**config.mk**
```make
export PLATFORM = asap7
export DESIGN_NAME = const_mul_recon_47
export DESIGN_NICKNAME = d
export VERILOG_FILES = /design/src/rtl/const_div_pkg.sv /design/src/rtl/chunk_mac_47.sv /design/src/rtl/const_mul_recon_47.sv
export SDC_FILE = /design/constraint.sdc
export NUM_CORES = 1
export LEC_CHECK = 0
export BUFFER_PORTS_ARGS = -buffer_cell BUFx2_ASAP7_75t_R
export CAP_MARGIN = 10
export CORE_MARGIN = 1
export CORE_UTILIZATION = 50
export CORNER = TC
export DETAILED_ROUTE_END_ITERATION = 10
export PLACE_DENSITY = 0.73
export SLEW_MARGIN = 10
export SYNTH_ARGS = -nofsm -noshare
export SYNTH_HDL_FRONTEND = slang
export SYNTH_SLANG_ARGS = --single-unit
```
**constraint.sdc**
```tcl
# times in ps, capacitances in fF
create_clock -name clk -period 930 [get_ports clk]
set_input_delay 139.5 -clock clk [delete_from_list [all_inputs] [get_ports clk]]
set_output_delay 139.5 -clock clk [all_outputs]
set_load 5 [all_outputs]
```
**src/rtl/const_div_pkg.sv**
```systemverilog
// Shared constants and types for the divide-by-47 slice and its reconstruction inverse.
// Pure declarations: no latency, no flow control.
// Digit and carry widths both equal CHUNK because the carry can never exceed 63.
package const_div_pkg;

    localparam int W       = 60;
    localparam int CHUNK   = 6;
    localparam int DIVISOR = 47;
    localparam int NDIG    = W / CHUNK;
    localparam int CNT_W   = $clog2(NDIG);

    typedef logic [CHUNK-1:0] digit_t;
    typedef logic [CHUNK-1:0] carry_t;
    typedef logic [CNT_W-1:0] cnt_t;

    typedef enum logic [1:0] {
        IDLE,
        RUN,
        DONE
    } state_t;

endpackage

```
**src/rtl/chunk_mac_47.sv**
```systemverilog
// One digit of the constant multiply-accumulate: digit*DIVISOR + carry.
// Combinational, zero latency; no flow control.
// Splits the 2*CHUNK-bit sum into the output digit and the next carry.
module chunk_mac_47 #(
    parameter int CHUNK   = const_div_pkg::CHUNK,
    parameter int DIVISOR = const_div_pkg::DIVISOR
) (
    input  logic [CHUNK-1:0] digit_i,
    input  logic [CHUNK-1:0] carry_i,
    output logic [CHUNK-1:0] digit_o,
    output logic [CHUNK-1:0] carry_o
);

    localparam logic [2*CHUNK-1:0] DIV_W = (2*CHUNK)'(DIVISOR);

    logic [2*CHUNK-1:0] acc;

    always_comb begin
        acc = {{CHUNK{1'b0}}, digit_i} * DIV_W + {{CHUNK{1'b0}}, carry_i};
    end

    assign digit_o = acc[CHUNK-1:0];
    assign carry_o = acc[2*CHUNK-1:CHUNK];

endmodule

```
**src/rtl/const_mul_recon_47.sv**
```systemverilog
// Rebuilds x = q*DIVISOR + r digit-serially, CHUNK bits per cycle, LSB first.
// Latency W/CHUNK cycles from accept to out_valid; one request in flight.
// in_ready only in IDLE; result held in DONE until out_ready is sampled high.
module const_mul_recon_47 #(
    parameter int W       = const_div_pkg::W,
    parameter int CHUNK   = const_div_pkg::CHUNK,
    parameter int DIVISOR = const_div_pkg::DIVISOR
) (
    input  logic             clk,
    input  logic             rst_n,
    input  logic             in_valid,
    output logic             in_ready,
    input  logic [W-1:0]     in_q,
    input  logic [CHUNK-1:0] in_r,
    output logic             out_valid,
    input  logic             out_ready,
    output logic [W-1:0]     out_x,
    output logic             out_ovf,
    output logic             out_rem_err
);

    import const_div_pkg::*;

    localparam int                ND    = W / CHUNK;
    localparam int                CW    = (ND > 1) ? $clog2(ND) : 1;
    localparam logic [CW-1:0]     LAST  = CW'(ND - 1);
    localparam logic [CHUNK-1:0]  DIV_C = CHUNK'(DIVISOR);

    state_t           state_q, state_d;
    logic [CW-1:0]    cnt_q, cnt_d;
    logic [W-1:0]     q_q, q_d;
    logic [W-1:0]     x_q, x_d;
    logic [CHUNK-1:0] carry_q, carry_d;
    logic             ovf_q, ovf_d;
    logic             rerr_q, rerr_d;

    logic [CHUNK-1:0] mac_digit;
    logic [CHUNK-1:0] mac_carry;

    chunk_mac_47 #(
        .CHUNK   (CHUNK),
        .DIVISOR (DIVISOR)
    ) u_mac (
        .digit_i (q_q[CHUNK-1:0]),
        .carry_i (carry_q),
        .digit_o (mac_digit),
        .carry_o (mac_carry)
    );

    always_comb begin
        state_d = state_q;
        cnt_d   = cnt_q;
        q_d     = q_q;
        x_d     = x_q;
        carry_d = carry_q;
        ovf_d   = ovf_q;
        rerr_d  = rerr_q;

        case (state_q)
            IDLE: begin
                if (in_valid) begin
                    // Remainder seeds the carry so the "+ r" costs no extra cycle.
                    q_d     = in_q;
                    carry_d = in_r;
                    rerr_d  = (in_r >= DIV_C);
                    ovf_d   = 1'b0;
                    cnt_d   = '0;
                    state_d = RUN;
                end
            end
            RUN: begin
                x_d     = {mac_digit, x_q[W-1:CHUNK]};
                q_d     = q_q >> CHUNK;
                carry_d = mac_carry;
                cnt_d   = cnt_q + CW'(1);
                if (cnt_q == LAST) begin
                    ovf_d   = (mac_carry != '0);
                    state_d = DONE;
                end
            end
            DONE: begin
                if (out_ready) begin
                    state_d = IDLE;
                end
            end
            default: begin
                state_d = IDLE;
            end
        endcase
    end

    always_ff @(posedge clk or negedge rst_n) begin
        if (!rst_n) begin
            state_q <= IDLE;
            cnt_q   <= '0;
            q_q     <= '0;
            x_q     <= '0;
            carry_q <= '0;
            ovf_q   <= 1'b0;
            rerr_q  <= 1'b0;
        end else begin
            state_q <= state_d;
            cnt_q   <= cnt_d;
            q_q     <= q_d;
            x_q     <= x_d;
            carry_q <= carry_d;
            ovf_q   <= ovf_d;
            rerr_q  <= rerr_d;
        end
    end

    assign in_ready    = (state_q == IDLE);
    assign out_valid   = (state_q == DONE);
    assign out_x       = x_q;
    assign out_ovf     = ovf_q;
    assign out_rem_err = rerr_q;

endmodule

```
Word level (Yosys, flattened, before mapping)
Cells that the tools add are included.
- memory bits (read-only): 0
- RAM bits: 0
- memories kept: 0
- output and inout port bits: 64
- flip-flop bits (word level): 134
- bits in latches: 0
- input bits: 70
- equal/unequal tests: 6
- multiply operators: 1
- reductions and logical operators: 7
- shifts and indexed selects: 0
- add/sub/neg operators: 2
- bitwise gates (word level): 0
- $lt $le $gt $ge: 1
- muxes and demuxes: 13
- divide/modulo/power cells: 0
- operator list (kind ; number):
    case mux 60 bit (2 select lines) ; 1
    2-to-1 mux 60 bit ; 1
    adder 12 x 6 -> 12 bit ; 1
    multiplier 6 x 6 -> 12 bit, second input constant ; 1
    case mux 6 bit (2 select lines) ; 1
    case mux 4 bit (2 select lines) ; 1
    greater-or-equal comparator 6 bit, second input constant ; 1
    2-to-1 mux 2 bit ; 3
    2-to-1 mux 6 bit ; 1
    case mux 2 bit (3 select lines) ; 1
    AND reduction 3 bit ; 2
    nonzero test 6 bit ; 1
    adder 4 x 1 -> 4 bit, second input constant ; 1
    equality test 4 bit, second input constant ; 1
    2-to-1 mux 4 bit ; 1
    inequality test 2 bit, second input constant ; 2
    AND reduction 2 bit ; 2
    equality test 2 x 1 -> 1 bit, second input constant ; 1
    equality test 2 bit, second input constant ; 1
    zero test 2 bit ; 1
    2-to-1 mux 1 bit ; 2
    inequality test 2 x 1 -> 1 bit, second input constant ; 1
    case mux 1 bit (2 select lines) ; 1
    nonzero test 2 bit ; 1

Logic depth before layout (Yosys ltp)
Gate-level depths: netlist of run 1.
- depth after elaboration: 5
- gate-level depth with buffers: 18
- mapped depth without buffers: 17

Modules after synthesis
Synthesis of run 1 repeated with hierarchy kept, for this count alone.
- cells, all modules: 820
- area, all modules: 114.205 µm²
- modules (own cells, without submodules) (module ; cells an instance ; area an instance (µm²) ; times used ; sequential area each (µm²)):
    const_mul_recon_47 ; 669 ; 96.432 ; 1 ; 50.797
    chunk_mac_47 ; 151 ; 17.773 ; 1 ; 0.000

Worst setup path after synthesis of run 1
No wires, ideal clock.
- path type: flip-flop to flip-flop
- start: register q_q[3]
- end: register ovf_q (netlist: out_ovf)
- arrival: 679.6 ps
- path slack: 241.6 ps
- stages on the path, launching flop included: 15
- required time: 921.2 ps
- clock period less this slack: 688.4 ps
- setup time: 8.8 ps
- cells stage by stage: DFFASRHQNx1 BUFx2 BUFx2 OR2x2 FAx1 FAx1 INVx1 FAx1 OR3x1 OA211x2 MAJx2 AND3x1 OR4x1 OR4x1 OA31x2
- longest elaborated chain between the ends: 5
- RTL lines (item ; line ; RTL):
    start, declared ; const_mul_recon_47.sv:31 ; logic [W-1:0] q_q, q_d;
    start signal, assigned ; const_mul_recon_47.sv:104 ; q_q <= q_d;
    multiplier 6 x 6 -> 12 bit ; chunk_mac_47.sv:19 ; acc = {{CHUNK{1'b0}}, digit_i} * DIV_W + {{CHUNK{1'b0}}, carry_i};
    adder 12 x 6 -> 12 bit ; chunk_mac_47.sv:19 ;
    nonzero test 6 bit ; const_mul_recon_47.sv:77 ; ovf_d = (mac_carry != '0);
    2-to-1 mux 1 bit ; const_mul_recon_47.sv:76 ; if (cnt_q == LAST) begin
    case mux 1 bit (2 select lines) ; const_mul_recon_47.sv:59 ; case (state_q)
    end signal, assigned ; const_mul_recon_47.sv:107 ; ovf_q <= ovf_d;
    end, declared ; const_mul_recon_47.sv:34 ; logic ovf_q, ovf_d;
No other way between the ends. The select of a mux whose other input is x is not followed.
A chain may end at the register's enable or synchronous reset.

Worst setup path after layout of run 1
- start: register q_q[1]
- end: register ovf_q (netlist: out_ovf)
The elaborated chain is that of the path after synthesis.

==> results of run 1 <==
-- final timing paths --
kind | from | to | cells after the start | slack (ps)
max in group asynchronous | rst_n | q_q[47] | 2 | 683
worst min register to register | q_q[10] | q_q[10] | 1 | 56
worst min-delay path | q_q[10] | q_q[10] | 1 | 56
worst max-delay path | q_q[1] | out_ovf | 12 | 125
worst max register to register | q_q[1] | out_ovf | 12 | 125
min in group asynchronous | rst_n | out_x[10] | 1 | 78
-- stage by stage --
step | hold WS [ps] | utilization | instances | setup slack [ps] | instance area, µm²
after floorplan | 54.2 | - | 968 | 242 | 122
after global placement | 55.3 | 0.572 | 1161 | 143 | 131
after detailed placement | 56.1 | 0.572 | 1161 | 132 | 131
after CTS | 55.6 | 0.593 | 1192 | 128 | 136
after global routing | 57.1 | 0.593 | 1192 | 105 | 136
final | 56.2 | 0.593 | 1192 | 125 | 136
-- synthesized netlist by cell type (2+ instances only) --
cell         count
BUFx3            2
AND4x1           2
NAND2x1         26
NOR2x1          36
OR3x1           66
AO32x1           7
INVx1          125
AND3x1          57
AO21x1          52
MAJx2            5
OR2x2            5
OAI21x1          7
AO221x1          2
AOI21x1         39
FAx1            15
DFFASRHQNx1    134
BUFx6f           2
OA21x2          93
OAI22x1         26
AOI211x1         2
BUFx2           59
XNOR2x2         13
AND2x2          11
OR4x1            7
XNOR2x1          6
OA31x2           3
OA211x2         16
AO211x2          2
XOR2x2           9
-- cell usage in the layout, fill, tap and decap left out, types with 36 or more instances in the layout --
master and count:
AND3x1 57, AO21x1 51, AOI21x1 39, BUFx2 133, DFFASRHQNx1 134, INVx1 123, NOR2x1 36, OA21x2 93
OR3x1 66, TIEHIx1 134
-- cell type report --
| class | count | area (µm²) |
|---|---|---|
| multi-input cells | 511 | 55.0 |
| well taps | 112 | 3.27 |
| flip-flops and latches | 134 | 50.8 |
| tie cells | 134 | 5.86 |
| fillers | 1222 | 93.4 |
| clock buffers | 21 | 3.99 |
| clock inverters | 10 | 0.875 |
| inverters | 126 | 5.57 |
| repair buffers | 144 | 10.7 |
-- critical path, delay by kind of cell, from the launching register on --
family | cells | cell delay [ps]
compound gates | 2 | 67
fa+ha+maj | 4 | 408
buf+inv | 1 | 34
flops | 1 | 106
simple gates | 5 | 179
-- sequential cells by signal, indices dropped and copies added (netlist names) --
register,flops
out_rem_err,1
cnt_q,4
carry_q,6
out_x,60
state_q,2
q_q,60
out_ovf,1
-- cell families after synthesis --
kind of cell	count (synthesis)
buffers and inverters	189
and+or+nand+nor	214
xor gates and xnor gates	28
AOI/OAI and AO/OA	249
other	1
DFF	134
adders and majority gates	20
-- per-layer routing --
metal	up-vias	wire length, µm
M2	4708	893
M6	0	0
M5	0	53
M1	3087	-
M3	518	1240
M7	-	0
M4	72	246
==> impl_metrics.toml, run 1 <==
[outcome]
status = "finished, final reports clean"

[yosys]
synthAdderAreaFrac = 0.0320
synthDistinctLibCells = 35
syn_area_per_cell_um2 = 0.139
synth-async-reset-ratio = 1.00
synthTopCellsByArea = "DFFASRHQNx1 44%, OA21x2 8.2%, OR3x1 5.0%, INVx1 4.7%, AND3x1 4.3%"
synth_top_area_share = 0.437
ys_warn_count = 1
synth_comb_area_leader = "compound AO/OA/AOI/OAI gates"
syn_area_um2 = 116
ys_ff_latch = 134
synth-compound-area-share = 0.238
synth_top_area_cell = "DFFASRHQNx1"
synthSimpleGateAreaFrac = 0.164
synth-xor-area-share = 0.0394
ys_seq_area_frac = 0.437
synth_cells = 835
synth_ff_type = "DFFASRHQNx1"

[global_routing]
grt_max_degree = 75
m2_usage = 0.235
grt-busiest-layer = "M2"
grt_pass1_wl_um = 3840
m3_usage = 0.202
grt-ovfl-total = 0
grt_pass1_vias = 7617
grt.total_usage = 0.0995
grt_use_m4 = 0.0275

[route]
routedWlPerCell_um = 2.04
ant_nets = 0
vias_per_cell = 7.03
vias = 8385
drc = 0
dr.pass1.iters = 4
drt_iter0_markers = 198
finalWirelength_um = 2440

[placed_design]
io_buffers = 133
globalplace.congestion = 0.552
dp_hpwl_um = 1680

[finish]
final_nets = 1153
drive_gt1_frac = 0.312
num_antenna_cells = 0
area_delta_synth_final_pct = 17.2

[timing]
fin_skew_ps = 9.27
slew_headroom = 0.283
slew_viol_final = 0
tightest_slew_ps = 229
hold_viol = 0
finalCriticalPeriod_ps = 805
fin_tns_setup_ps = 0
rsz0062_at_grt = "no"
period_share = 0.865
max_freq_mhz = 1240
finalSetupViolCount = 0

[floorplan]
core_area_um2 = 229
die_h_um = 17.2
core.rowCount = 56
initial_utilization = 0.506
boundaryPins = 134
die_w_um = 17.2
dieArea_um2 = 297

[critical_path]
cp_slowest_stage_delay_ps = 152
slowest_stage = "FAx1"
worstPathArrival_ps = 879
crit_path_end_kind = "register"
start_kind = "register"
cpMostUsedCell = "FAx1"
critical_path_peak_fanout = 14
worstPathCellList = "OR2x2 > FAx1 > FAx1 > INVx1 > FAx1 > OR3x1 > OA211x2 > MAJx2 > AND3x1 > OR4x1 > OR4x1 > OA31x2"
critPathKind = "reg -> reg"
cp.required_ps = 1004

[clock_network]
cts_sinks = 134
clkTransAtPathRegs_ps = 16
cts_tree = "done"
root_buffer = "BUFx4"
max-clock-path-buffers = 2
h-tree-depth = 4
cts_resized = 0
clkLatencyLatePin_ps = 87
hold_buffers = 0
cts_setup_buffers = 0
cts_made_buffers = 17

[job]
cap_violations = 0

[min_path]
hp-class = "reg -> reg"
Power of run 1 is not shown: default switching activity piles up to over one toggle a cycle in this logic, so the estimate is an artifact.
==> run 2: changes to the inputs <==
CORE_ASPECT_RATIO = 2   (was default)
PLACE_DENSITY = default   (was 0.73)
PLACE_DENSITY_LB_ADDON = 0.12   (was default)
==> impl_metrics.toml, run 2 (synthesized netlist as in run 1, its figures left out) <==
[route]
drt_iter0_markers = 169
wl_m4_um = 190
drc = 0
finalWirelength_um = 2530
vias = 8358
dr.pass1.iters = 3
routedWlPerCell_um = 2.04
ant_nets = 0
routedLengthm2_um = 828
m3WireLength_um = 1440
vias_per_cell = 6.75

[floorplan]
die_w_um = 12.8
initial_utilization = 0.507
core.rowCount = 79
boundaryPins = 134
core_area_um2 = 229
dieArea_um2 = 301
die_h_um = 23.6

[finish]
final_cell_mix = "134 x DFFASRHQNx1, 134 x TIEHIx1, 133 x BUFx2, 123 x INVx1, 93 x OA21x2"
area_delta_synth_final_pct = 20.4
multi_input_area_um2 = 55.0
nFillCells = 1299
final_nets = 1152
seqCellArea_um2 = 50.8
drive_gt1_frac = 0.312
num_antenna_cells = 0

[outcome]
status = "finished, final reports clean"

[clock_network]
cts_resized = 0
cts_tree = "done"
cts_sinks = 134
clkLatencyLatePin_ps = 79
cts_made_buffers = 17
max-clock-path-buffers = 2
clkTransAtPathRegs_ps = 12
cts_setup_buffers = 0
h-tree-depth = 4
root_buffer = "BUFx8"
hold_buffers = 0

[global_routing]
grt_pass1_vias = 7748
grt-ovfl-total = 0
grt_pass1_wl_um = 3990
grt.total_usage = 0.104
grt_max_degree = 126

[timing]
fin_skew_ps = 6.86
period_share = 0.871
tightest_slew_ps = 266
finalCriticalPeriod_ps = 810
finalSetupViolCount = 0
slew_viol_final = 0
max_freq_mhz = 1230
slew_headroom = 0.169
fin_tns_setup_ps = 0
hold_viol = 0
rsz0062_at_grt = "no"

[critical_path]
cp_slowest_stage_delay_ps = 153
worstPathCellList = "OR2x2 > FAx1 > FAx1 > INVx1 > FAx1 > OR3x1 > OA211x2 > MAJx2 > AND3x1 > OR4x1 > OR4x1 > OA31x2"
start_kind = "register"
slowest_stage = "FAx1"
critical_path_peak_fanout = 14
worstPathArrival_ps = 879
cp.required_ps = 999
crit_path_end_kind = "register"
critPathKind = "reg -> reg"
cpMostUsedCell = "FAx1"

[job]
cap_violations = 0

[placed_design]
dp_hpwl_um = 1810
io_buffers = 133
globalplace.congestion = 0.571

[min_path]
hp-class = "reg -> reg"
## run 2: cell count changes in the layout (fill, tap and decap cells not counted), moves of 2 or more
cell	before	now
BUFx16f	0	16
BUFx10	17	3
BUFx3	11	8
INVx6	0	3
BUFx6f	0	2
INVx3	5	3
INVx5	4	2
## run 2: layer usage
metal	part of all wire	track usage
M3	0.57	0.236
M5	0.027	0.0284
M2	0.33	0.208
M6	0	0
M7	0	0
M4	0.075	0.0320
## run 2: final timing paths
path	to	slack, ps	cells after the start	startpoint
min in group asynchronous	out_x[43]	72	1	rst_n
setup reg to reg	out_ovf	120	12	q_q[1]
setup / recovery	out_ovf	120	12	q_q[1]
hold / removal	q_q[11]	56	1	q_q[11]
hold reg to reg	q_q[11]	56	1	q_q[11]
max in group asynchronous	q_q[38]	710	2	rst_n
## run 2: through the flow
stage / util / setup slack [ps] / cell area, µm² / instances / hold WS [ps]
final: 0.610 / 120 / 140 / 1238 / 56.0
after global routing: 0.610 / 85.2 / 140 / 1238 / 57.5
after CTS: 0.610 / 126 / 140 / 1238 / 56.2
after detailed placement: 0.578 / 132 / 133 / 1206 / 56.5
after global placement: 0.578 / 145 / 133 / 1206 / 56.1
after floorplan: - / 242 / 122 / 968 / 54.2
## run 2: final cells by class
cell class              count  share of cell area
flip-flops and latches    134               0.363
repair buffers            143              0.0766
clock buffers              21              0.0429
tie cells                 134              0.0419
clock inverters            11             0.00918
inverters                 126              0.0398
multi-input cells         511               0.393
well taps                 158              0.0330
## run 2: worst max-delay path, delay by kind of cell (launching register included)
kind | cells | cell delay, ps
flops | 1 | 104
simple gates | 5 | 181
compound gates | 2 | 66
fa+ha+maj | 4 | 411
buf+inv | 1 | 34
Power of run 2 is left out for the same reason.
==> run 3: changes to the inputs <==
CELL_PAD_IN_SITES_DETAIL_PLACEMENT = 1   (was default)
CELL_PAD_IN_SITES_GLOBAL_PLACEMENT = 1   (was default)
CORE_UTILIZATION = 47   (was 50)
PLACE_DENSITY = 0.9   (was default)
PLACE_DENSITY_LB_ADDON = default   (was 0.12)
==> impl_metrics.toml, run 3 (synthesized netlist as in run 1, its figures left out) <==
[floorplan]
initial_utilization = 0.474
die_w_um = 13.1
boundaryPins = 134
dieArea_um2 = 318
core_area_um2 = 245
die_h_um = 24.2
core.rowCount = 82

[route]
drt_iter0_markers = 163
ant_nets = 0
vias_per_cell = 6.89
drc = 0
finalWirelength_um = 2780
dr.pass1.iters = 4
vias = 8576
routedWlPerCell_um = 2.23

[placed_design]
pre_cts_ws_ps = 127
io_buffers = 133
dpl.cell_count = 1212
dp_hpwl_um = 1910
globalplace.congestion = 0.559

[timing]
fin_tns_setup_ps = 0
finalCriticalPeriod_ps = 812
tightest_slew_ps = 221
fin_skew_ps = 6.23
timing.final.ws_setup_ps = 118
slew_headroom = 0.309
finalSetupViolCount = 0
period_share = 0.874
slew_viol_final = 0
hold_viol = 0
rsz0062_at_grt = "no"
max_freq_mhz = 1230

[global_routing]
grt_max_degree = 129
grt-ovfl-total = 0
grt.total_usage = 0.107
m2_usage = 0.234
m3_usage = 0.230
grt_pass1_vias = 8325
grt_pass1_wl_um = 4400
grt-busiest-layer = "M2"
grt_use_m4 = 0.0309

[clock_network]
cts_sinks = 134
cts_made_buffers = 17
root_buffer = "BUFx8"
h-tree-depth = 4
clkTransAtPathRegs_ps = 12
clkLatencyLatePin_ps = 78
cts_resized = 0
cts_setup_buffers = 0
max-clock-path-buffers = 2
cts_tree = "done"
hold_buffers = 0

[finish]
layout.cells.non_filler = 1245
num_antenna_cells = 0
nFillCells = 1758
drive_gt1_frac = 0.313
final_core_util = 0.572
final_cell_mix = "134 x DFFASRHQNx1, 134 x TIEHIx1, 132 x BUFx2, 123 x INVx1, 93 x OA21x2"
final_nets = 1153
seqCellArea_um2 = 50.8
area_delta_synth_final_pct = 20.7
multi_input_area_um2 = 55.0

[critical_path]
critical_path_peak_fanout = 14
cp.required_ps = 998
timing.rr.start = "q_q[1]"
crit_end = "out_ovf"
start_kind = "register"
r2r-end = "out_ovf"
crit_path_end_kind = "register"
r2r_cells = 12
critPathKind = "reg -> reg"
worstPathArrival_ps = 880
r2r_slack_ps = 118
crit_start = "q_q[1]"

[min_path]
holdPathStages = 1
hp-class = "reg -> reg"

[job]
cap_violations = 0

[outcome]
status = "finished, final reports clean"
==> run 3: cell count changes in the layout (fill, tap and decap cells not counted), sizes merged <==
cell     delta
CKINVDC     -1
BUF         +2
==> run 3: how the worst min path moves through the flow <==
stage,startpoint,endpoint
floorplan,q_q[10],q_q[10]
global route,q_q[7],q_q[7]
CTS,q_q[7],q_q[7]
finish,q_q[7],q_q[7]
global placement,q_q[7],q_q[7]
detailed placement,q_q[7],q_q[7]
==> run 3: layout make-up <==
class,count,area share
tap,164,0.0341
clock inverter,10,0.00583
clock buffer,22,0.0445
tie,134,0.0418
sequential,134,0.362
timing repair buffer,144,0.0792
inverter,126,0.0396
multi-input combinational,511,0.392
==> run 3: critical path, stage by stage, from the launching register on <==
cell,delay [ps]
DFFASRHQNx1,104
OR2x2,43
FAx1,149
FAx1,158
INVx1,36
FAx1,72
OR3x1,39
OA211x2,41
MAJx2,35
AND3x1,20
OR4x1,38
OR4x1,41
OA31x2,25
==> run 3: layer usage <==
layer / up-vias / wire length [µm]
M5: 0 / 55
M4: 44 / 267
M3: 537 / 1490
M2: 4906 / 973
M6: 0 / 0
M1: 3089 / -
M7: - / 0
==> run 3: metrics by stage <==
step / hold slack [ps] / cell area, µm²
3_5_place_dp: 58.7 / 133
4_1_cts: 58.2 / 140
2_1_floorplan: 54.2 / 122
3_3_place_gp: 57.7 / 133
5_1_grt: 59.1 / 140
6_report: 58.0 / 140
Power of run 3 is left out for the same reason.
